<file path="src/rtl/hazard_fwd_unit_if.sv">
// hazard_fwd_unit_if
//   Bundle of pipeline-side signals seen by the hazard/forwarding controller.
//   The pipeline (master) drives the ID/EX/MEM stage descriptors, the MC unit
//   completion pulse and the branch resolution; the controller (slave) drives
//   the freeze/bubble/flush controls, the registered forwarding selects, the
//   MC busy flag, the stall counter and a debug view of the MC scoreboard.
//
//   Handshake note: there is no valid/ready pair here. Every input is sampled
//   every cycle; stall/bubble_ex/flush_id are same-cycle combinational
//   responses, everything else is registered on the rising clock edge.
//
// Parameters
//   ADDR_W : register address width
//   NREG   : architectural register count (2**ADDR_W)
//   CNT_W  : stall counter width
interface hazard_fwd_unit_if #(
  parameter int ADDR_W = 5,
  parameter int NREG   = 2 ** ADDR_W,
  parameter int CNT_W  = 16
);
  // ID stage
  logic [ADDR_W-1:0] rs1_id;
  logic [ADDR_W-1:0] rs2_id;
  logic              rs1_used_id;
  logic              rs2_used_id;
  logic [ADDR_W-1:0] rd_id;
  logic              regwrite_id;
  logic              mc_op_id;
  // EX stage
  logic [ADDR_W-1:0] rd_ex;
  logic              regwrite_ex;
  logic              memread_ex;
  logic              mc_start_ex;
  // MEM stage
  logic [ADDR_W-1:0] rd_mem;
  logic              regwrite_mem;
  // MC unit writeback
  logic              mc_done;
  logic [ADDR_W-1:0] mc_rd;
  // Branch resolution
  logic              branch_taken_ex;
  // Controller outputs
  logic              stall;
  logic              bubble_ex;
  logic              flush_id;
  logic [1:0]        fwd_a;
  logic [1:0]        fwd_b;
  logic              mc_busy;
  logic [CNT_W-1:0]  stall_cnt;
  logic [NREG-1:0]   pending_dbg;

  modport master (
    output rs1_id, rs2_id, rs1_used_id, rs2_used_id, rd_id, regwrite_id,
           mc_op_id, rd_ex, regwrite_ex, memread_ex, mc_start_ex, rd_mem,
           regwrite_mem, mc_done, mc_rd, branch_taken_ex,
    input  stall, bubble_ex, flush_id, fwd_a, fwd_b, mc_busy, stall_cnt,
           pending_dbg
  );

  modport slave (
    input  rs1_id, rs2_id, rs1_used_id, rs2_used_id, rd_id, regwrite_id,
           mc_op_id, rd_ex, regwrite_ex, memread_ex, mc_start_ex, rd_mem,
           regwrite_mem, mc_done, mc_rd, branch_taken_ex,
    output stall, bubble_ex, flush_id, fwd_a, fwd_b, mc_busy, stall_cnt,
           pending_dbg
  );
endinterface

</file>
<file path="src/rtl/hazard_fwd_unit.sv">
// hazard_fwd_unit
//   Hazard detection and forwarding control for a 5-stage RISC-V pipeline.
//   RAW hazards are resolved by forwarding where possible and by stalling on
//   load-use; one outstanding multi-cycle (MAC/DIV) op is tracked with a
//   per-register pending scoreboard; taken branches flush IF/ID and bubble EX.
//
// Ports
//   clk, rst_n : pipeline clock, asynchronous active-low reset
//   bus        : hazard_fwd_unit_if.slave
//                inputs  - ID/EX/MEM stage descriptors, mc_done/mc_rd,
//                          branch_taken_ex
//                outputs - stall, bubble_ex, flush_id (combinational),
//                          fwd_a, fwd_b, mc_busy, stall_cnt, pending_dbg
//                          (registered)
//
// Configuration
//   HAZARD_FWD_EN defined   : forwarding enabled; only load-use and
//                             scoreboard hazards stall.
//   HAZARD_FWD_EN undefined : fwd_a/fwd_b stay 00; any EX or MEM producer
//                             match stalls and bubbles.
//
// Forward select encoding: 00 regfile, 10 EX/MEM result, 01 MEM/WB result.
// The regfile writes through, so a producer in WB never needs any action.
module hazard_fwd_unit #(
  parameter int ADDR_W = 5,
  parameter int NREG   = 2 ** ADDR_W,
  parameter int CNT_W  = 16
) (
  input logic            clk,
  input logic            rst_n,
  hazard_fwd_unit_if.slave bus
);

  localparam logic [1:0] FWD_RF  = 2'b00;
  localparam logic [1:0] FWD_EX  = 2'b10;
  localparam logic [1:0] FWD_MEM = 2'b01;

  // A source matches a producer only when it is really read, is not x0, and
  // the producer really writes that register.
  function automatic logic src_match(
    input logic              used,
    input logic [ADDR_W-1:0] rs,
    input logic [ADDR_W-1:0] rd,
    input logic              we
  );
    return used && (rs != '0) && (rs == rd) && we;
  endfunction

  // Registered state
  logic [NREG-1:0]  pending_q;
  logic [NREG-1:0]  pending_d;
  logic             mc_busy_q;
  logic [1:0]       fwd_a_q;
  logic [1:0]       fwd_b_q;
  logic [CNT_W-1:0] stall_cnt_q;

  // Combinational hazard terms
  logic       ex_a, ex_b, mem_a, mem_b;
  logic       data_stall;
  logic       sb_a, sb_b, sb_waw, sb_struct, sb_stall;
  logic       hazard;
  logic       stall_o, bubble_o, flush_o;
  logic [1:0] fwd_a_d, fwd_b_d;

  always_comb begin
    ex_a  = src_match(bus.rs1_used_id, bus.rs1_id, bus.rd_ex,  bus.regwrite_ex);
    ex_b  = src_match(bus.rs2_used_id, bus.rs2_id, bus.rd_ex,  bus.regwrite_ex);
    mem_a = src_match(bus.rs1_used_id, bus.rs1_id, bus.rd_mem, bus.regwrite_mem);
    mem_b = src_match(bus.rs2_used_id, bus.rs2_id, bus.rd_mem, bus.regwrite_mem);

`ifdef HAZARD_FWD_EN
    // Only a load in EX cannot be forwarded in time.
    data_stall = bus.memread_ex && (ex_a || ex_b);
    fwd_a_d    = ex_a ? FWD_EX : (mem_a ? FWD_MEM : FWD_RF);
    fwd_b_d    = ex_b ? FWD_EX : (mem_b ? FWD_MEM : FWD_RF);
`else
    // No bypass paths: wait until the producer reaches WB.
    data_stall = ex_a || ex_b || mem_a || mem_b;
    fwd_a_d    = FWD_RF;
    fwd_b_d    = FWD_RF;
`endif

    // A pending source is released in the very cycle mc_done names it, so
    // the consumer advances together with the MC writeback. pending[0] is
    // never set, so x0 cannot stall here.
    sb_a = bus.rs1_used_id && pending_q[bus.rs1_id] &&
           !(bus.mc_done && (bus.mc_rd == bus.rs1_id));
    sb_b = bus.rs2_used_id && pending_q[bus.rs2_id] &&
           !(bus.mc_done && (bus.mc_rd == bus.rs2_id));
    sb_waw    = bus.regwrite_id && pending_q[bus.rd_id];
    sb_struct = bus.mc_op_id && (mc_busy_q || bus.mc_start_ex);
    sb_stall  = sb_a || sb_b || sb_waw || sb_struct;

    hazard = data_stall || sb_stall;

    // A taken branch kills the ID instruction, so any stall it would have
    // caused is irrelevant; flushing takes over.
    flush_o  = bus.branch_taken_ex;
    stall_o  = hazard && !bus.branch_taken_ex;
    bubble_o = hazard || bus.branch_taken_ex;
  end

  // Scoreboard next state: clear on completion first, then set on issue so a
  // same-register start/done pair leaves the bit set. A done for a register
  // that is not pending just clears an already-clear bit.
  always_comb begin
    pending_d = pending_q;
    if (bus.mc_done) begin
      pending_d[bus.mc_rd] = 1'b0;
    end
    if (bus.mc_start_ex && (bus.rd_ex != '0)) begin
      pending_d[bus.rd_ex] = 1'b1;
    end
  end

  always_ff @(posedge clk or negedge rst_n) begin
    if (!rst_n) begin
      pending_q <= '0;
    end else begin
      pending_q <= pending_d;
    end
  end

  // Busy covers any issued op, including one targeting x0; start wins.
  always_ff @(posedge clk or negedge rst_n) begin
    if (!rst_n) begin
      mc_busy_q <= 1'b0;
    end else if (bus.mc_start_ex) begin
      mc_busy_q <= 1'b1;
    end else if (bus.mc_done) begin
      mc_busy_q <= 1'b0;
    end
  end

  // Selects follow the ID instruction into EX. When it does not advance
  // (stall) or EX receives a NOP (bubble), EX reads the regfile.
  always_ff @(posedge clk or negedge rst_n) begin
    if (!rst_n) begin
      fwd_a_q <= FWD_RF;
      fwd_b_q <= FWD_RF;
    end else if (stall_o || bubble_o) begin
      fwd_a_q <= FWD_RF;
      fwd_b_q <= FWD_RF;
    end else begin
      fwd_a_q <= fwd_a_d;
      fwd_b_q <= fwd_b_d;
    end
  end

  // Saturating stall-cycle counter.
  always_ff @(posedge clk or negedge rst_n) begin
    if (!rst_n) begin
      stall_cnt_q <= '0;
    end else if (stall_o && (stall_cnt_q != '1)) begin
      stall_cnt_q <= stall_cnt_q + {{(CNT_W-1){1'b0}}, 1'b1};
    end
  end

  assign bus.stall       = stall_o;
  assign bus.bubble_ex   = bubble_o;
  assign bus.flush_id    = flush_o;
  assign bus.fwd_a       = fwd_a_q;
  assign bus.fwd_b       = fwd_b_q;
  assign bus.mc_busy     = mc_busy_q;
  assign bus.stall_cnt   = stall_cnt_q;
  assign bus.pending_dbg = pending_q;

endmodule

</file>
<file path="src/flat_wrapper.sv">
// flat-port wrapper written by rule: the top's interface ports become plain ports
module hazard_fwd_unit_flat 
#(
  parameter int ADDR_W = 5,
  parameter int NREG   = 2 ** ADDR_W,
  parameter int CNT_W  = 16
)
  (clk, rst_n, bus_rs1_id, bus_rs2_id, bus_rs1_used_id, bus_rs2_used_id, bus_rd_id, bus_regwrite_id, bus_mc_op_id, bus_rd_ex, bus_regwrite_ex, bus_memread_ex, bus_mc_start_ex, bus_rd_mem, bus_regwrite_mem, bus_mc_done, bus_mc_rd, bus_branch_taken_ex, bus_stall, bus_bubble_ex, bus_flush_id, bus_fwd_a, bus_fwd_b, bus_mc_busy, bus_stall_cnt, bus_pending_dbg);
  hazard_fwd_unit_if #(.ADDR_W(ADDR_W), .NREG(NREG), .CNT_W(CNT_W)) bus_i ();
  input logic clk;
  input logic rst_n;
  input wire logic [$bits(bus_i.rs1_id)-1:0] bus_rs1_id;
  input wire logic [$bits(bus_i.rs2_id)-1:0] bus_rs2_id;
  input wire logic [$bits(bus_i.rs1_used_id)-1:0] bus_rs1_used_id;
  input wire logic [$bits(bus_i.rs2_used_id)-1:0] bus_rs2_used_id;
  input wire logic [$bits(bus_i.rd_id)-1:0] bus_rd_id;
  input wire logic [$bits(bus_i.regwrite_id)-1:0] bus_regwrite_id;
  input wire logic [$bits(bus_i.mc_op_id)-1:0] bus_mc_op_id;
  input wire logic [$bits(bus_i.rd_ex)-1:0] bus_rd_ex;
  input wire logic [$bits(bus_i.regwrite_ex)-1:0] bus_regwrite_ex;
  input wire logic [$bits(bus_i.memread_ex)-1:0] bus_memread_ex;
  input wire logic [$bits(bus_i.mc_start_ex)-1:0] bus_mc_start_ex;
  input wire logic [$bits(bus_i.rd_mem)-1:0] bus_rd_mem;
  input wire logic [$bits(bus_i.regwrite_mem)-1:0] bus_regwrite_mem;
  input wire logic [$bits(bus_i.mc_done)-1:0] bus_mc_done;
  input wire logic [$bits(bus_i.mc_rd)-1:0] bus_mc_rd;
  input wire logic [$bits(bus_i.branch_taken_ex)-1:0] bus_branch_taken_ex;
  output wire logic [$bits(bus_i.stall)-1:0] bus_stall;
  output wire logic [$bits(bus_i.bubble_ex)-1:0] bus_bubble_ex;
  output wire logic [$bits(bus_i.flush_id)-1:0] bus_flush_id;
  output wire logic [$bits(bus_i.fwd_a)-1:0] bus_fwd_a;
  output wire logic [$bits(bus_i.fwd_b)-1:0] bus_fwd_b;
  output wire logic [$bits(bus_i.mc_busy)-1:0] bus_mc_busy;
  output wire logic [$bits(bus_i.stall_cnt)-1:0] bus_stall_cnt;
  output wire logic [$bits(bus_i.pending_dbg)-1:0] bus_pending_dbg;
  assign bus_i.rs1_id = bus_rs1_id;
  assign bus_i.rs2_id = bus_rs2_id;
  assign bus_i.rs1_used_id = bus_rs1_used_id;
  assign bus_i.rs2_used_id = bus_rs2_used_id;
  assign bus_i.rd_id = bus_rd_id;
  assign bus_i.regwrite_id = bus_regwrite_id;
  assign bus_i.mc_op_id = bus_mc_op_id;
  assign bus_i.rd_ex = bus_rd_ex;
  assign bus_i.regwrite_ex = bus_regwrite_ex;
  assign bus_i.memread_ex = bus_memread_ex;
  assign bus_i.mc_start_ex = bus_mc_start_ex;
  assign bus_i.rd_mem = bus_rd_mem;
  assign bus_i.regwrite_mem = bus_regwrite_mem;
  assign bus_i.mc_done = bus_mc_done;
  assign bus_i.mc_rd = bus_mc_rd;
  assign bus_i.branch_taken_ex = bus_branch_taken_ex;
  assign bus_stall = bus_i.stall;
  assign bus_bubble_ex = bus_i.bubble_ex;
  assign bus_flush_id = bus_i.flush_id;
  assign bus_fwd_a = bus_i.fwd_a;
  assign bus_fwd_b = bus_i.fwd_b;
  assign bus_mc_busy = bus_i.mc_busy;
  assign bus_stall_cnt = bus_i.stall_cnt;
  assign bus_pending_dbg = bus_i.pending_dbg;
  hazard_fwd_unit #(.ADDR_W(ADDR_W), .NREG(NREG), .CNT_W(CNT_W)) u_core (.clk(clk), .rst_n(rst_n), .bus(bus_i));
endmodule
</file>
<file path="config.mk">
export PLATFORM = ihp-sg13g2
export DESIGN_NAME = hazard_fwd_unit_flat
export DESIGN_NICKNAME = d
export VERILOG_FILES = /design/src/rtl/hazard_fwd_unit_if.sv /design/src/rtl/hazard_fwd_unit.sv /design/src/flat_wrapper.sv
export SDC_FILE = /design/constraint.sdc
export NUM_CORES = 1
export LEC_CHECK = 0
export ABC_AREA = 1
export BUFFER_PORTS_ARGS = -buffer_cell sg13g2_buf_2
export CAP_MARGIN = 20
export CORE_ASPECT_RATIO = 1.4
export CORE_UTILIZATION = 41
export DETAILED_ROUTE_END_ITERATION = 8
export GPL_ROUTABILITY_DRIVEN = 0
export PLACE_DENSITY = 0.75
export SLEW_MARGIN = 20
export SYNTH_ARGS = -nofsm -noshare
export SYNTH_HDL_FRONTEND = slang
export SYNTH_SLANG_ARGS = --single-unit
</file>
<file path="constraint.sdc">
create_clock -name clk -period 4.4 [get_ports clk]
set_input_delay 0.88 -clock clk [delete_from_list [all_inputs] [get_ports clk]]
set_output_delay 0.88 -clock clk [all_outputs]
set_load 0.03 [all_outputs]
</file>
<file path="ihp-sg13g2_excerpts/config.mk">
# Excerpt of ihp-sg13g2/config.mk
# A value set with ?= is a default, which the design's own settings replace.
export DONT_USE_CELLS += \
sg13g2_lgcp_1 \
sg13g2_sighold \
sg13g2_slgcp_1 \
sg13g2_dfrbp_2
export CORE_MARGIN ?= 17.5
export PLACE_DENSITY ?= 0.65
export MIN_ROUTING_LAYER    ?= Metal2
export MAX_ROUTING_LAYER    ?= Metal5
</file>
<file path="ihp-sg13g2_excerpts/tech.lef">
# Excerpt of ihp-sg13g2/lef/sg13g2_tech.lef
LAYER Metal2
  TYPE ROUTING ;
  DIRECTION VERTICAL ;
  PITCH 0.48 ;
  WIDTH 0.20 ;
END Metal2
LAYER Metal3
  TYPE ROUTING ;
  DIRECTION HORIZONTAL ;
  PITCH 0.42 ;
  WIDTH 0.20 ;
END Metal3
LAYER Metal4
  TYPE ROUTING ;
  DIRECTION VERTICAL ;
  PITCH 0.48 ;
  WIDTH 0.20 ;
END Metal4
LAYER Metal5
  TYPE ROUTING ;
  DIRECTION HORIZONTAL ;
  PITCH 0.42 ;
  WIDTH 0.20 ;
END Metal5
# Excerpt of ihp-sg13g2/lef/sg13g2_stdcell.lef
SITE CoreSite
  CLASS CORE ;
  SIZE 0.48 BY 3.78 ;
END CoreSite
</file>
<file path="ihp-sg13g2_excerpts/setRC.tcl">
# Excerpt of ihp-sg13g2/setRC.tcl
# kohm/um and pF/um, for estimates until the routed wires are extracted.
set_layer_rc -layer Metal2 -resistance 2.53519E-03 -capacitance 1.69121E-04
set_layer_rc -layer Metal3 -resistance 1.54329E-03 -capacitance 1.82832E-04
set_layer_rc -layer Metal4 -resistance 6.31424E-04 -capacitance 1.66454E-04
set_layer_rc -layer Metal5 -resistance 6.84051E-04 -capacitance 8.57431E-05
set_wire_rc -signal -resistance 2.07259E-03 -capacitance 1.73072E-04
set_wire_rc -clock -resistance 2.48603E-03 -capacitance 1.44812E-04
</file>
<file path="ihp-sg13g2_excerpts/cells.lib">
/* Parts of the Liberty data used for synthesis and timing (excerpt, values as in the source).
   Cells: for some kinds of gate, the type with the most instances after synthesis of the first run.
   It also covers part of the worst setup path after layout of the first run. Some of that path's
   arcs have their delay table, in full. Further tables are examples, with their first few index
   points only. Other cells, attributes and tables are omitted. */
/* ihp-sg13g2/lib/sg13g2_stdcell_typ_1p20V_25C.lib */
library (sg13g2_stdcell_typ_1p20V_25C) {
  delay_model : table_lookup;
  capacitive_load_unit (1,pf);
  leakage_power_unit : "1pW";
  time_unit : "1ns";
  voltage_unit : "1V";
  nom_temperature : 25;
  nom_voltage : 1.2;
  operating_conditions (sg13g2_stdcell_typ_1p20V_25C) {
    process : 1;
    temperature : 25;
    voltage : 1.2;
  }
  power_lut_template (POWER_7x7ds1) {
    variable_1 : input_transition_time;
    variable_2 : total_output_net_capacitance;
  }
  lu_table_template (TIMING_DELAY_7x7ds1) {
    variable_1 : input_net_transition;
    variable_2 : total_output_net_capacitance;
  }
  cell (sg13g2_a21oi_1) {
    area : 9.072;
    pin (Y) {
      direction : "output";
      function : "!((A1*A2)+B1)";
      max_capacitance : 0.3;
      timing () {
        related_pin : "A1";
        timing_sense : negative_unate;
        timing_type : combinational;
        cell_fall (TIMING_DELAY_7x7ds1) {
          index_1 ("0.0186, 0.0966, 0.174, 0.3294, 0.6408, 1.263, 2.5074");
          index_2 ("0.001, 0.0234, 0.039, 0.0648, 0.108, 0.18, 0.3");
          values ( \
            "0.0394872, 0.134277, 0.198303, 0.303911, 0.480465, 0.77393, 1.26324", \
            "0.0686326, 0.176287, 0.240891, 0.346468, 0.522885, 0.816986, 1.30587", \
            "0.0868663, 0.213236, 0.281434, 0.38842, 0.564757, 0.85844, 1.34795", \
            "0.112125, 0.271752, 0.351187, 0.467424, 0.647851, 0.941855, 1.43065", \
            "0.147382, 0.359059, 0.459309, 0.598676, 0.801644, 1.10879, 1.59943", \
            "0.194549, 0.483526, 0.615471, 0.796653, 1.04631, 1.40214, 1.92879", \
            "0.256659, 0.649864, 0.832757, 1.07519, 1.40579, 1.85542, 2.48437" \
          );
        }
      }
    }
    pin (A1) {
      direction : "input";
      capacitance : 0.00301392;
      rise_capacitance : 0.00298592;
      fall_capacitance : 0.00304192;
    }
    pin (A2) {
      direction : "input";
      capacitance : 0.00304949;
      rise_capacitance : 0.00309582;
      fall_capacitance : 0.00300316;
    }
    pin (B1) {
      direction : "input";
      capacitance : 0.00287829;
      rise_capacitance : 0.0029488;
      fall_capacitance : 0.00280779;
    }
  }
  cell (sg13g2_inv_1) {
    area : 5.4432;
    cell_leakage_power : 63.0032;
    pin (Y) {
      direction : "output";
      function : "!(A)";
      max_capacitance : 0.3;
    }
    pin (A) {
      direction : "input";
      capacitance : 0.00286745;
      rise_capacitance : 0.0029192;
      fall_capacitance : 0.00281571;
    }
  }
  cell (sg13g2_nand2_1) {
    area : 7.2576;
    cell_leakage_power : 81.2456;
    pin (Y) {
      direction : "output";
      function : "!(A*B)";
      max_capacitance : 0.3;
      internal_power () {
        related_pin : "B";
        rise_power (POWER_7x7ds1) {
          index_1 ("0.0186, 0.0966");
          index_2 ("0.001, 0.0234, 0.039");
          values ( \
            "0.00191815, 0.00206323, 0.00203896", \
            "0.00176814, 0.00192937, 0.00193448" \
          );
        }
      }
    }
    pin (A) {
      direction : "input";
      capacitance : 0.00288593;
      rise_capacitance : 0.00292764;
      fall_capacitance : 0.00284422;
    }
    pin (B) {
      direction : "input";
      capacitance : 0.00297812;
      rise_capacitance : 0.00309603;
      fall_capacitance : 0.0028602;
    }
  }
  cell (sg13g2_nand3_1) {
    area : 9.072;
    pin (Y) {
      direction : "output";
      function : "!(A*B*C)";
      max_capacitance : 0.3;
      timing () {
        related_pin : "B";
        timing_sense : negative_unate;
        timing_type : combinational;
        cell_fall (TIMING_DELAY_7x7ds1) {
          index_1 ("0.0186, 0.0966, 0.174, 0.3294, 0.6408, 1.263, 2.5074");
          index_2 ("0.001, 0.0234, 0.039, 0.0648, 0.108, 0.18, 0.3");
          values ( \
            "0.0533148, 0.188643, 0.281644, 0.435409, 0.692412, 1.12095, 1.83511", \
            "0.0793009, 0.223065, 0.316535, 0.470481, 0.727995, 1.15692, 1.87092", \
            "0.0964369, 0.254611, 0.349713, 0.504202, 0.761771, 1.19054, 1.9057", \
            "0.119542, 0.308527, 0.411013, 0.569884, 0.82877, 1.25777, 1.97299", \
            "0.151558, 0.395689, 0.514605, 0.689952, 0.960926, 1.39386, 2.10871", \
            "0.19783, 0.52577, 0.675432, 0.886294, 1.19177, 1.65365, 2.38264", \
            "0.268195, 0.709684, 0.911292, 1.18024, 1.55747, 2.09096, 2.88425" \
          );
        }
      }
    }
    pin (A) {
      direction : "input";
      capacitance : 0.00287977;
      rise_capacitance : 0.00291574;
      fall_capacitance : 0.0028438;
    }
    pin (B) {
      direction : "input";
      capacitance : 0.00300949;
      rise_capacitance : 0.00311491;
      fall_capacitance : 0.00290407;
    }
    pin (C) {
      direction : "input";
      capacitance : 0.00297917;
      rise_capacitance : 0.00310025;
      fall_capacitance : 0.00285809;
    }
  }
  cell (sg13g2_o21ai_1) {
    area : 9.072;
    cell_leakage_power : 126.64;
    pin (Y) {
      direction : "output";
      function : "!((A1+A2)*B1)";
      max_capacitance : 0.3;
      internal_power () {
        related_pin : "B1";
        rise_power (POWER_7x7ds1) {
          index_1 ("0.0186, 0.0966");
          index_2 ("0.001, 0.0234, 0.039");
          values ( \
            "0.00172614, 0.00224959, 0.00224182", \
            "0.00156982, 0.00200902, 0.00204874" \
          );
        }
      }
    }
    pin (A1) {
      direction : "input";
      capacitance : 0.00337155;
      rise_capacitance : 0.00346418;
      fall_capacitance : 0.00327892;
    }
    pin (A2) {
      direction : "input";
      capacitance : 0.0033406;
      rise_capacitance : 0.00352754;
      fall_capacitance : 0.00315366;
    }
    pin (B1) {
      direction : "input";
      capacitance : 0.00320963;
      rise_capacitance : 0.00329962;
      fall_capacitance : 0.00311964;
    }
  }
}
</file>
### After elaboration in Yosys (flattened, before gate mapping)

Cells that the tools add are included.

| word-level totals | value |
|---|---|
| register bits | 49 |
| bits of input ports | 42 |
| output and inout port bits | 56 |
| logic and storage cells | 74 |

| cells by class | value |
|---|---|
| $add $sub $neg | 1 |
| magnitude comparators | 7 |
| equal/unequal tests | 7 |
| mux-type cells | 14 |
| bitwise operators | 3 |
| reductions and logical operators | 39 |

Operator list:

| kind | number |
|---|---|
| 32-bit 2-to-1 mux | 2 |
| 32-bit AND | 1 |
| 32-bit inverter | 1 |
| 32-bit bitwise OR | 1 |
| 5-bit == test | 6 |
| 5-bit by 6-bit less-than comparator with 1-bit output (second input constant) | 5 |
| 1-bit logical AND | 23 |
| 16-bit by 1-bit adder with 16-bit output (second input constant) | 1 |
| 16-bit inequality test (second input constant) | 1 |
| 1-bit binary-select mux with 5-bit select | 3 |
| 5-bit nonzero test | 3 |
| 1-bit demux with 5-bit select | 2 |
| 5-bit by 1-bit greater-or-equal comparator with 1-bit output (second input constant) | 2 |
| 1-bit logical OR | 9 |
| 1-bit 2-to-1 mux | 7 |
| 1-bit zero test | 3 |
| 2-bit nonzero test | 1 |

### Logic depth before layout (Yosys ltp)

Gate-level depths: netlist of the first run.

| logic depth | value |
|---|---|
| depth in word-level cells | 10 |
| depth in mapped cells | 17 |
| gate-level depth less buffers | 14 |

### Least setup slack after synthesis of the first run

No wires, ideal clock.

| timing path | value |
|---|---|
| path kind | input port to output port |
| start | input bus_rs2_id[0] |
| end | output bus_stall |
| arrival time | 2.109 ns |
| data required time | 3.520 ns |
| setup slack | 1.411 ns |
| stages | 14 |
| path buffers | 4 |
| path through | buf_1 -> buf_2 -> xnor2_1 -> nand3_1 -> nor3_1 -> nor2_1 -> nand2_1 -> nor2b_1 -> nor2_1 -> nand2_1 -> nor2b_1 -> nor2b_1 -> buf_1 -> buf_1 |

| on the way | value |
|---|---|
| word-level cells in the longest chain between the ends | 9 |
| elaborated cells between the ends (all ways) | 23 |
| those cells by class | eq/ne: 3; mux: 2; reduce/logical: 18 |

RTL lines:

| item | line | RTL |
|---|---|---|
| start: declaration | flat_wrapper.sv:13 | `input wire logic [$bits(bus_i.rs2_id)-1:0] bus_rs2_id;` |
| 1-bit binary-select mux with 5-bit select, or another cell as far along | hazard_fwd_unit.sv:88 | `sb_b = bus.rs2_used_id && pending_q[bus.rs2_id] &&` |
| 1-bit 2-to-1 mux (not written as such), or another cell as far along | hazard_fwd_unit.sv:88 |  |
| 1-bit logical AND, or another cell as far along | hazard_fwd_unit.sv:88 |  |
| 1-bit logical AND (on tied branches) | hazard_fwd_unit.sv:88, hazard_fwd_unit.sv:46 |  |
| 1-bit logical OR (on tied branches) (3 in a row) | hazard_fwd_unit.sv:92, hazard_fwd_unit.sv:78 |  |
| 1-bit logical OR (*) | hazard_fwd_unit.sv:94 | `hazard = data_stall \|\| sb_stall;` |
| 1-bit logical AND (*) | hazard_fwd_unit.sv:99 | `stall_o = hazard && !bus.branch_taken_ex;` |
| end: declaration | flat_wrapper.sv:28 | `output wire logic [$bits(bus_i.stall)-1:0] bus_stall;` |

Mark *: on every way between the ends. The rest lies on a longest branch, timed or not. The select of a mux whose other input is x is not followed.

### Worst setup path after layout of the first run

| timing path | value |
|---|---|
| start | input bus_rs2_id[2] |
| end | output bus_stall |

The elaborated chain is that of the path after synthesis.

### Use of the excerpt's cells after synthesis of the first run

Instances and area:

| library cell | number | area of all instances (um2) |
|---|---|---|
| nand2_1 | 125 | 907.2 |
| nand3_1 | 115 | 1043.3 |
| o21ai_1 | 77 | 698.5 |
| inv_1 | 66 | 359.3 |
| a21oi_1 | 16 | 145.2 |
| other types (19) | 197 | 3946.3 |
| all cells | 596 | 7099.7 |

### Cell delays on the worst setup path of the routed design of the first run

Extracted parasitics: loads include the wires, and delays are computed at the effective capacitance, not at the whole load.

| launch | value |
|---|---|
| path kind | input port to output port |
| arrival at the input port | 0.8800 ns |

Arc by arc:

| library cell | timing arc | edge in and out | input wire delay (ns) | input transition (ns) | load capacitance (pF) | arc delay (ns) | output arrival (ns) |
|---|---|---|---|---|---|---|---|
| buf_2 | A->X | fall->fall | 0.0000 | 0.0001 | 0.0324 | 0.0940 | 0.9741 |
| buf_1 | A->X | fall->fall | 0.0006 | 0.0611 | 0.0400 | 0.1632 | 1.1379 |
| nor3_1 | A->Y | fall->rise | 0.0001 | 0.1289 | 0.0128 | 0.2163 | 1.3543 |
| a21oi_1 | A1->Y | rise->fall | 0.0001 | 0.2036 | 0.0119 | 0.1564 | 1.5108 |
| nand3_1 | B->Y | fall->rise | 0.0002 | 0.1140 | 0.0035 | 0.0698 | 1.5808 |
| nand2_1 | A->Y | rise->fall | 0.0000 | 0.0495 | 0.0038 | 0.0521 | 1.6328 |
| nand2_1 | A->Y | fall->rise | 0.0000 | 0.0388 | 0.0036 | 0.0361 | 1.6690 |
| nand3_1 | B->Y | rise->fall | 0.0000 | 0.0280 | 0.0094 | 0.1076 | 1.7766 |
| nor2_1 | B->Y | fall->rise | 0.0001 | 0.1007 | 0.0174 | 0.1657 | 1.9424 |
| nand2_1 | A->Y | rise->fall | 0.0005 | 0.1648 | 0.0037 | 0.0805 | 2.0234 |
| nor2b_1 | A->Y | fall->rise | 0.0000 | 0.0580 | 0.0103 | 0.1044 | 2.1278 |
| nor2b_1 | A->Y | rise->fall | 0.0002 | 0.1046 | 0.0145 | 0.0919 | 2.2198 |
| buf_2 | A->X | fall->fall | 0.0001 | 0.0679 | 0.0335 | 0.1278 | 2.3476 |

| at the end point | value |
|---|---|
| arrival time | 2.3482 ns |
| data required time | 3.5200 ns |
| setup slack | 1.1718 ns |

==> run metrics, run 1 <==
final worst path period need=3228 ps; Die W=146.2 µm; pre-CTS setup slack=1148 ps; synth-to-layout area growth=12.83%; Tot GR Track Use=0.09111; Root Driver=buf_8; worst hold start=u_core.bus.stall_cnt[8]; DRT antenna net count=0; H-tree Lvls=3; Area contributors post-synth=dfrbpq_1, nand3_1, nand2_1; WL/cell=26.91 µm; gr ovfl total=0; Critical Path AT=2350 ps; Pre-antenna DRT Iters=5; tap cell instance count=0; Ant. Diodes=0; CP Capture Type=primary output; Post-Syn Area per Cell=11.91 µm²; Initial Util=0.4235; Synth Register Bits=49; setup TNS=0 ps; fin nets=726; Max transition margin=0.8246; sequential fraction of the synthesis area=0.3381; boundary pin count=98; Worst-Skew Late Latency=180 ps; RSZ-0062 raised after global routing=no; Yosys top cell area share=0.3381; DP HPWL=15530 µm; clock sinks=49; Hold Buf Count CTS=0; Syn. warnings=1; R2R setup slack=1750 ps; core footprint=0.01677 mm²; crit share post-route=0.7337; final hold viol count=0; initial antenna violation count=0; worst hold path stage count=2; Hold Path Class=flip-flop to flip-flop; row count=40; r2r worst-path depth=11; drt initial violations=503; CTS max path bufs=2; Fmax=0.3098 GHz; max-fanout violation count=0; CTS resizes=0; setup bufs post-CTS=0; largest net degree at the start of global routing=9; CP max FO=8; final-layout fill cell count=1068; post-layout util=0.4778; cell count after synthesis=596; vias in the first global route=4131; CTS clk-pin slew, worst paths=30 ps; VDD IR max=2.729 mV; worst-margin pin slew=439.9 ps; via count=4401; first-pass GRT wire length=28710 µm; mapped cell area=0.007100 mm²; PortBufs=92; MaxCap Viol Count=0; Die Footprint=0.02788 mm²; setup violators final=0; DIE HEIGHT=190.7 µm; Reg-to-Reg End=u_core.bus.stall_cnt[3]; routed vias/inst=6.388; CP Class=input pin to primary output; PwrDens=184.1 mW/mm²; Final Skew=2.558 ps; critical path required time=3520 ps; WHS Endpoint=u_core.bus.stall_cnt[8]; CTS tree=done; # DRC=0; final WL=18540 µm; R2R Path Start=u_core.bus.stall_cnt[0]; largest area contributor in the synthesized netlist=dfrbpq_1; CTS Buf Count=9; startpoint class of the critical path=input pin; status=completed; worst setup margin=1172 ps; layout cell share with drive strength beyond 1=0.1814; Final Max Tran Viols=0; Pleak=576.9 nW; Yosys cell types=24
critical path, cell delays in order:
cell and delay, ps:
buf_2 90, buf_1 160, nor3_1 220, a21oi_1 160, nand3_1 70, nand2_1 50
nand2_1 40, nand3_1 110, nor2_1 170, nand2_1 80, nor2b_1 100, nor2b_1 90
buf_2 130
worst max path at each step:
stage / to / slack [ps] / start / cells after the start
CTS: bus_stall / 1150 / bus_rs2_id[1] / 13
floorplan: bus_stall / 1410 / bus_rs2_id[0] / 14
global route: bus_stall / 990 / bus_rs2_id[1] / 13
global placement: bus_stall / 1130 / bus_rs2_id[1] / 13
detailed placement: bus_stall / 1150 / bus_rs2_id[1] / 13
finish: bus_stall / 1170 / bus_rs2_id[2] / 13
cell type report:
class	count	area, µm²	area share
flip-flops and latches	49	2400	0.2997
tie cells	4	29.03	0.003624
clock buffers	9	212.3	0.02650
clock inverters	7	38.10	0.004757
repair buffers	118	1023	0.1277
inverters	66	359.3	0.04485
multi-input cells	436	3948	0.4929
per-layer routing:
| metal | vias up | track usage | wire length, µm |
|---|---|---|---|
| Metal2 | 1976 | 0.2598 | 9790 |
| Metal4 | 2 | 0.003966 | 1704 |
| Metal5 | - | 0 | 6 |
| Metal3 | 278 | 0.1189 | 7037 |
| Metal1 | 2145 | - | - |
cell usage after synthesis:
cell,number
nand4_1,1
nor2_1,19
o21ai_1,77
nand3_1,115
xor2_1,21
a221oi_1,1
buf_16,1
nand2b_1,5
tielo,1
buf_4,1
buf_2,2
buf_8,1
xnor2_1,12
a21o_1,1
nor3_2,3
inv_1,66
nand2_1,125
nor2b_1,10
nand2_2,21
nor3_1,8
nand3b_1,1
a21oi_1,16
dfrbpq_1,49
buf_1,39
kinds of logic (layout without fill, tap and decap cells):
logic type	count (synthesis)	in the layout	share of synthesized area
AND/OR/NAND/NOR	308	308	0.3660
buffers and inverters	110	200	0.1048
AO/OA/AOI/OAI	95	95	0.1227
flip-flops	49	49	0.3381
XOR/XNOR	33	33	0.06747
other	1	4	0.001022
report_power, final:
part           internal, W  switching [W]
clock             0.000155       0.000115
combinational     0.000139       0.000277
sequential        0.000717      0.0000700
flip-flops by register name, summed over array words and instances, names as in the netlist:
name and flops:
u_core.bus.pending_dbg 32, u_core.bus.stall_cnt 16, u_core.bus.mc_busy 1
cell usage in the layout (no fill, tap or decap), drive strengths merged:
master  instances
nor2b          10
nand3         115
o21ai          77
a21o            1
nand3b          1
inv            73
nand2         146
xnor2          12
nor2           19
dfrbpq         49
a221oi          1
buf           127
nand2b          5
xor2           21
tielo           4
nand4           1
a21oi          16
nor3           11
stage by stage:
stage	total power [W]	hold slack, ps	area (µm²)	instances
after floorplan	0.001043	367.1	7122	599
after global placement	0.001198	294.6	7760	673
final	0.001474	308.8	8011	689
after CTS	0.001480	310.5	8011	689
after global routing	0.001545	323.7	8011	689
after detailed placement	0.001207	301.3	7760	673
Power figures use the tool's default switching activity.
==> run 2, diff against run 1 <==
- ABC_AREA: 1 -> 0
- clock period: 4.4 -> 3.2 ns (I/O delays scaled with it)
==> run metrics, run 2 <==
DIE HEIGHT=185.5 µm (was 190.7 µm); PortBufs=92 (unchanged); crit share post-route=0.8791; final-layout fill cell count=928 (was 1068); PwrDens=276.6 mW/mm² (was 184.1 mW/mm²); Pre-antenna DRT Iters=4 (was 5); Area contributors post-synth=dfrbpq_1, mux4_1, o21ai_1 (was dfrbpq_1, nand3_1, nand2_1); Synth Register Bits=49 (unchanged); VDD IR max=4.803 mV (was 2.729 mV); Die Footprint=0.02643 mm² (was 0.02788 mm²); boundary pin count=98 (unchanged); Hold Path Class=flip-flop to flip-flop (unchanged); status=completed (unchanged); CTS resizes=0 (unchanged); layout cell share with drive strength beyond 1=0.2426 (was 0.1814); Initial Util=0.4204 (was 0.4235); setup bufs post-CTS=0 (unchanged); max-fanout violation count=0 (unchanged); largest net degree at the start of global routing=9 (unchanged); setup TNS=0 ps (unchanged); most common cell after layout, fill and taps aside=buf_2 (was nand2_1); area occupied by registers=0.002400 mm² (unchanged); H-tree Lvls=3 (unchanged); most frequent cells in the layout=buf_2, o21ai_1, dfrbpq_1, xor2_1 (was nand2_1, nand3_1, buf_2, o21ai_1, inv_1); mapped cell area=0.006633 mm² (was 0.007100 mm²); initial antenna violation count=0 (unchanged); Yosys top cell area share=0.3619 (was 0.3381); row count=39 (was 40); Placed Cells=454 (was 673); Post-synth top cells=o21ai_1, dfrbpq_1, xor2_1 (was nand2_1, nand3_1, o21ai_1); core footprint=0.01578 mm² (was 0.01677 mm²); Syn. warnings=1 (unchanged); Final Max Tran Viols=0 (unchanged); DP HPWL=12740 µm (was 15530 µm); sequential fraction of the synthesis area=0.3619 (was 0.3381); via count=3360 (was 4401); worst-margin pin slew=454.5 ps (was 439.9 ps); Post-Syn Area per Cell=17.46 µm² (was 11.91 µm²); Largest register FFs=32 (unchanged); vias in the first global route=3326 (was 4131); WL/cell=33.78 µm (was 26.91 µm); Worst-Skew Late Latency=180 ps (about the same); # DRC=0 (unchanged); routed vias/inst=7.149 (was 6.388); CTS Buf Count=9 (unchanged); Ant. Diodes=0 (unchanged); tap cell instance count=0 (unchanged); first-pass GRT wire length=24150 µm (was 28710 µm); CTS max path bufs=2 (unchanged); startpoint class of the critical path=input pin (unchanged); final WL=15880 µm (was 18540 µm); Yosys cell types=34 (was 24); Die W=142.5 µm (was 146.2 µm); Fmax=0.3555 GHz; fin nets=507 (was 726); DRT antenna net count=0 (unchanged); largest area contributor in the synthesized netlist=dfrbpq_1 (unchanged); most common cell in the synthesized netlist=o21ai_1 (was nand2_1); Critical Path AT=2170 ps (was 2350 ps); CTS clk-pin slew, worst paths=30 ps (about the same); critical path required time=2560 ps (was 3520 ps); final worst path period need=2813 ps; final hold viol count=0 (unchanged); Max transition margin=0.8188 (was 0.8246); gr ovfl total=0 (unchanged); CTS tree=done (unchanged); setup violators final=0 (unchanged); Finished Layout Cells=470 (was 689); RSZ-0062 raised after global routing=no (unchanged); MaxCap Viol Count=0 (unchanged); Root Driver=buf_8 (unchanged); CP Capture Type=primary output (unchanged); drt initial violations=320 (was 503); Hold WS=288.4 ps (was 308.8 ps); Hold Buf Count CTS=0 (unchanged); Tot GR Track Use=0.08172 (was 0.09111); multi-input logic area=0.003620 mm² (was 0.003948 mm²); Pleak=570.6 nW (was 576.9 nW); Final Skew=3.676 ps (was 2.558 ps); CP max FO=7 (was 8); synth-to-layout area growth=10.56% (was 12.83%); CP Class=input pin to primary output (unchanged); top_reg_cell synth=dfrbpq_1 (unchanged); clock sinks=49 (unchanged); cell count after synthesis=380 (was 596)
## run 2: cell count changes after synthesis, moves of 13 or more
cell     change
mux4_1      +21
nand2_2     -20
mux2_1      +13
inv_1       -59
nand2_1    -105
nand3_1     -98
buf_1       -18
## run 2: final cells by class
type,instances,share of cell area
Sequential cell,49,0.3273
Timing Repair Buffer,114,0.1358
Multi-Input combinational cell,280,0.4936
Tie cell,4,0.003958
Clock inverter,7,0.005195
Clock buffer,9,0.02895
Inverter,7,0.005195
## run 2: report_power, final
| group | switching [W] | internal [W] |
|---|---|---|
| registers | 0.000114 | 0.000992 |
| logic | 0.000319 | 0.000233 |
| clock network | 0.000157 | 0.000213 |
## run 2: through the flow
stage / worst slack, ps / util / area (µm²) / total power, W
floorplan: 744.6 / - / 6655 / 0.001472
global placement: 391.1 / 0.4489 / 7083 / 0.001648
detailed placement: 372.3 / 0.4489 / 7083 / 0.001661
CTS: 368.8 / 0.4648 / 7334 / 0.002035
global route: 260.8 / 0.4648 / 7334 / 0.002112
finish: 386.9 / 0.4648 / 7334 / 0.002029
## run 2: worst max-delay path, cell delays in order
cell,delay [ps]
buf_2,130
buf_1,220
mux4_1,280
mux2_1,120
o21ai_1,90
a21oi_1,50
a221oi_1,270
and2_2,190
nand2_2,50
buf_2,120
## run 2: worst paths after layout
| path | endpoint | slack (ps) | startpoint | depth (start not counted) |
|---|---|---|---|---|
| worst max-delay path | bus_bubble_ex | 390 | bus_rd_id[0] | 10 |
| worst min register to register | u_core.bus.stall_cnt[1] | 290 | u_core.bus.stall_cnt[1] | 1 |
| min in group asynchronous | u_core.bus.stall_cnt[11] | 670 | rst_n | 1 |
| max in group asynchronous | u_core.bus.pending_dbg[25] | 1790 | rst_n | 4 |
| worst max register to register | u_core.bus.stall_cnt[14] | 1220 | u_core.bus.pending_dbg[6] | 9 |
| worst min-delay path | u_core.bus.stall_cnt[1] | 290 | u_core.bus.stall_cnt[1] | 1 |
## run 2: logic make-up (layout without fill, tap and decap cells)
| family | Yosys count | in the layout | share of synthesized area |
|---|---|---|---|
| other | 1 | 4 | 0.001094 |
| buffers and inverters | 50 | 137 | 0.09136 |
| muxes | 34 | 34 | 0.1562 |
| AOI/OAI and AO/OA | 94 | 94 | 0.1409 |
| DFF | 49 | 49 | 0.3619 |
| and+or+nand+nor | 108 | 108 | 0.1524 |
| xor gates and xnor gates | 44 | 44 | 0.09628 |
## run 2: per-layer routing
metal	vias up	routed length (µm)	GRT usage
Metal1	1592	-	-
Metal2	1595	8412	0.2243
Metal3	173	6325	0.1106
Metal4	0	1138	0.004684
Metal5	-	0	0
==> run 3, diff against run 2 <==
- CORE_ASPECT_RATIO: 1.4 -> unset
==> run metrics, run 3 (synthesis results as in run 2) <==
multi-input logic area=0.003620 mm² (unchanged); MaxCap Viol Count=0 (unchanged); routed vias/inst=6.868 (was 7.149); crit share post-route=0.8593 (was 0.8791); # DRC=0 (unchanged); Ant. Diodes=0 (unchanged); H-tree Lvls=3 (unchanged); Critical Path AT=2110 ps (was 2170 ps); gr ovfl total=0 (unchanged); Finished Layout Cells=470 (unchanged); Die Footprint=0.02631 mm² (was 0.02643 mm²); Final Skew=8.626 ps (was 3.676 ps); final WL=15870 µm (was 15880 µm); final hold viol count=0 (unchanged); CTS clk-pin slew, worst paths=40 ps (was 30 ps); worst setup margin=450.3 ps (was 386.9 ps); final-layout fill cell count=950 (was 928); Max transition margin=0.7809 (was 0.8188); Initial Util=0.4197 (was 0.4204); CTS resizes=0 (unchanged); Placed Cells=454 (unchanged); setup violators final=0 (unchanged); via count=3228 (was 3360); CTS max path bufs=2 (unchanged); most common cell after layout, fill and taps aside=buf_2 (unchanged); clock sinks=49 (unchanged); Tot GR Track Use=0.08148 (was 0.08172); VDD IR max=2.742 mV (was 4.803 mV); Worst-Skew Late Latency=240 ps (was 180 ps); status=completed (unchanged); CTS tree=done (unchanged); first-pass GRT wire length=23910 µm (was 24150 µm); total power=0.001906 W (was 0.002029 W); fin nets=507 (unchanged); Hold Path Class=flip-flop to flip-flop (unchanged); Hold WS=291.0 ps (was 288.4 ps); Final Max Tran Viols=0 (unchanged); vias in the first global route=3229 (was 3326); CP max FO=8 (was 7); pre-CTS setup slack=458.9 ps (was 372.3 ps); Pre-antenna DRT Iters=4 (unchanged); Largest register FFs=32 (unchanged); Fmax=0.3637 GHz (was 0.3555 GHz); Hold Buf Count CTS=0 (unchanged); setup TNS=0 ps (unchanged); setup bufs post-CTS=0 (unchanged); final worst path period need=2750 ps (was 2813 ps); CTS Buf Count=9 (unchanged); startpoint class of the critical path=input pin (unchanged); tap cell instance count=0 (unchanged); RSZ-0062 raised after global routing=no (unchanged); row count=33 (was 39); critical path required time=2560 ps (about the same); drt initial violations=242 (was 320); initial antenna violation count=0 (unchanged); max-fanout violation count=0 (unchanged); CP Capture Type=primary output (unchanged); R2R setup slack=1280 ps (was 1220 ps); PwrDens=262.9 mW/mm² (was 276.6 mW/mm²); largest net degree at the start of global routing=9 (unchanged); boundary pin count=98 (unchanged); core footprint=0.01581 mm² (was 0.01578 mm²); area occupied by registers=0.002400 mm² (unchanged); layout cell share with drive strength beyond 1=0.2426 (unchanged); Pleak=572.9 nW (was 570.6 nW); DRT antenna net count=0 (unchanged); most frequent cells in the layout=buf_2, o21ai_1, dfrbpq_1, xor2_1 (unchanged); DP HPWL=12440 µm (was 12740 µm); worst-margin pin slew=549.4 ps (was 454.5 ps); CP Class=input pin to primary output (unchanged); WL/cell=33.77 µm (was 33.78 µm); Root Driver=buf_4 (was buf_8); synth-to-layout area growth=9.327% (was 10.56%); DIE HEIGHT=162.2 µm (was 185.5 µm); PortBufs=92 (unchanged); Die W=162.2 µm (was 142.5 µm)
## run 3: cell count changes in the layout (fill, tap and decap cells not counted)
cell	previous run	this run
buf_8	9	0
buf_4	0	9
## run 3: power breakdown
part,total [W],internal [W],switching [W]
logic,0.000550,0.000233,0.000317
clock network,0.000253,0.000110,0.000142
registers,0.00110,0.000988,0.000116
total,0.00191,0.00133,0.000574
## run 3: layer usage
| metal | routed length, µm | share of wire | track usage | vias up |
|---|---|---|---|---|
| Metal5 | 0 | 0 | 0 | - |
| Metal4 | 932 | 0.059 | 0.006039 | 0 |
| Metal3 | 6900 | 0.43 | 0.1233 | 128 |
| Metal2 | 8038 | 0.51 | 0.2067 | 1511 |
| Metal1 | - | - | - | 1589 |
## run 3: cell type report
cell class	count	share of cell area
repair buffers	114	0.1374
clock inverters	7	0.005254
multi-input cells	280	0.4991
inverters	7	0.005254
tie cells	4	0.004003
clock buffers	9	0.01801
flip-flops and latches	49	0.3310
## run 3: worst max-delay path: stages
cell,delay (ps)
buf_2,150
buf_1,190
mux4_1,260
mux2_1,120
o21ai_1,100
a21oi_1,50
a221oi_1,240
and2_2,190
nand2_2,50
buf_2,110
## run 3: path summary, 6_finish.rpt
check,to,cells past startpoint,startpoint
worst max-delay path,bus_bubble_ex,10,bus_rd_id[0]
worst min-delay path,u_core.bus.stall_cnt[1],1,u_core.bus.stall_cnt[1]
worst max register to register,u_core.bus.stall_cnt[5],9,u_core.bus.pending_dbg[22]
worst min register to register,u_core.bus.stall_cnt[1],1,u_core.bus.stall_cnt[1]
max in group asynchronous,u_core.bus.pending_dbg[17],3,rst_n
min in group asynchronous,u_core.bus.stall_cnt[15],1,rst_n
## run 3: through the flow
step / utilization / cell area [µm²]
6_report: 0.4588 / 7252
5_1_grt: 0.4588 / 7252
4_1_cts: 0.4588 / 7252
3_5_place_dp: 0.4481 / 7083
3_3_place_gp: 0.4481 / 7083
2_1_floorplan: - / 6655
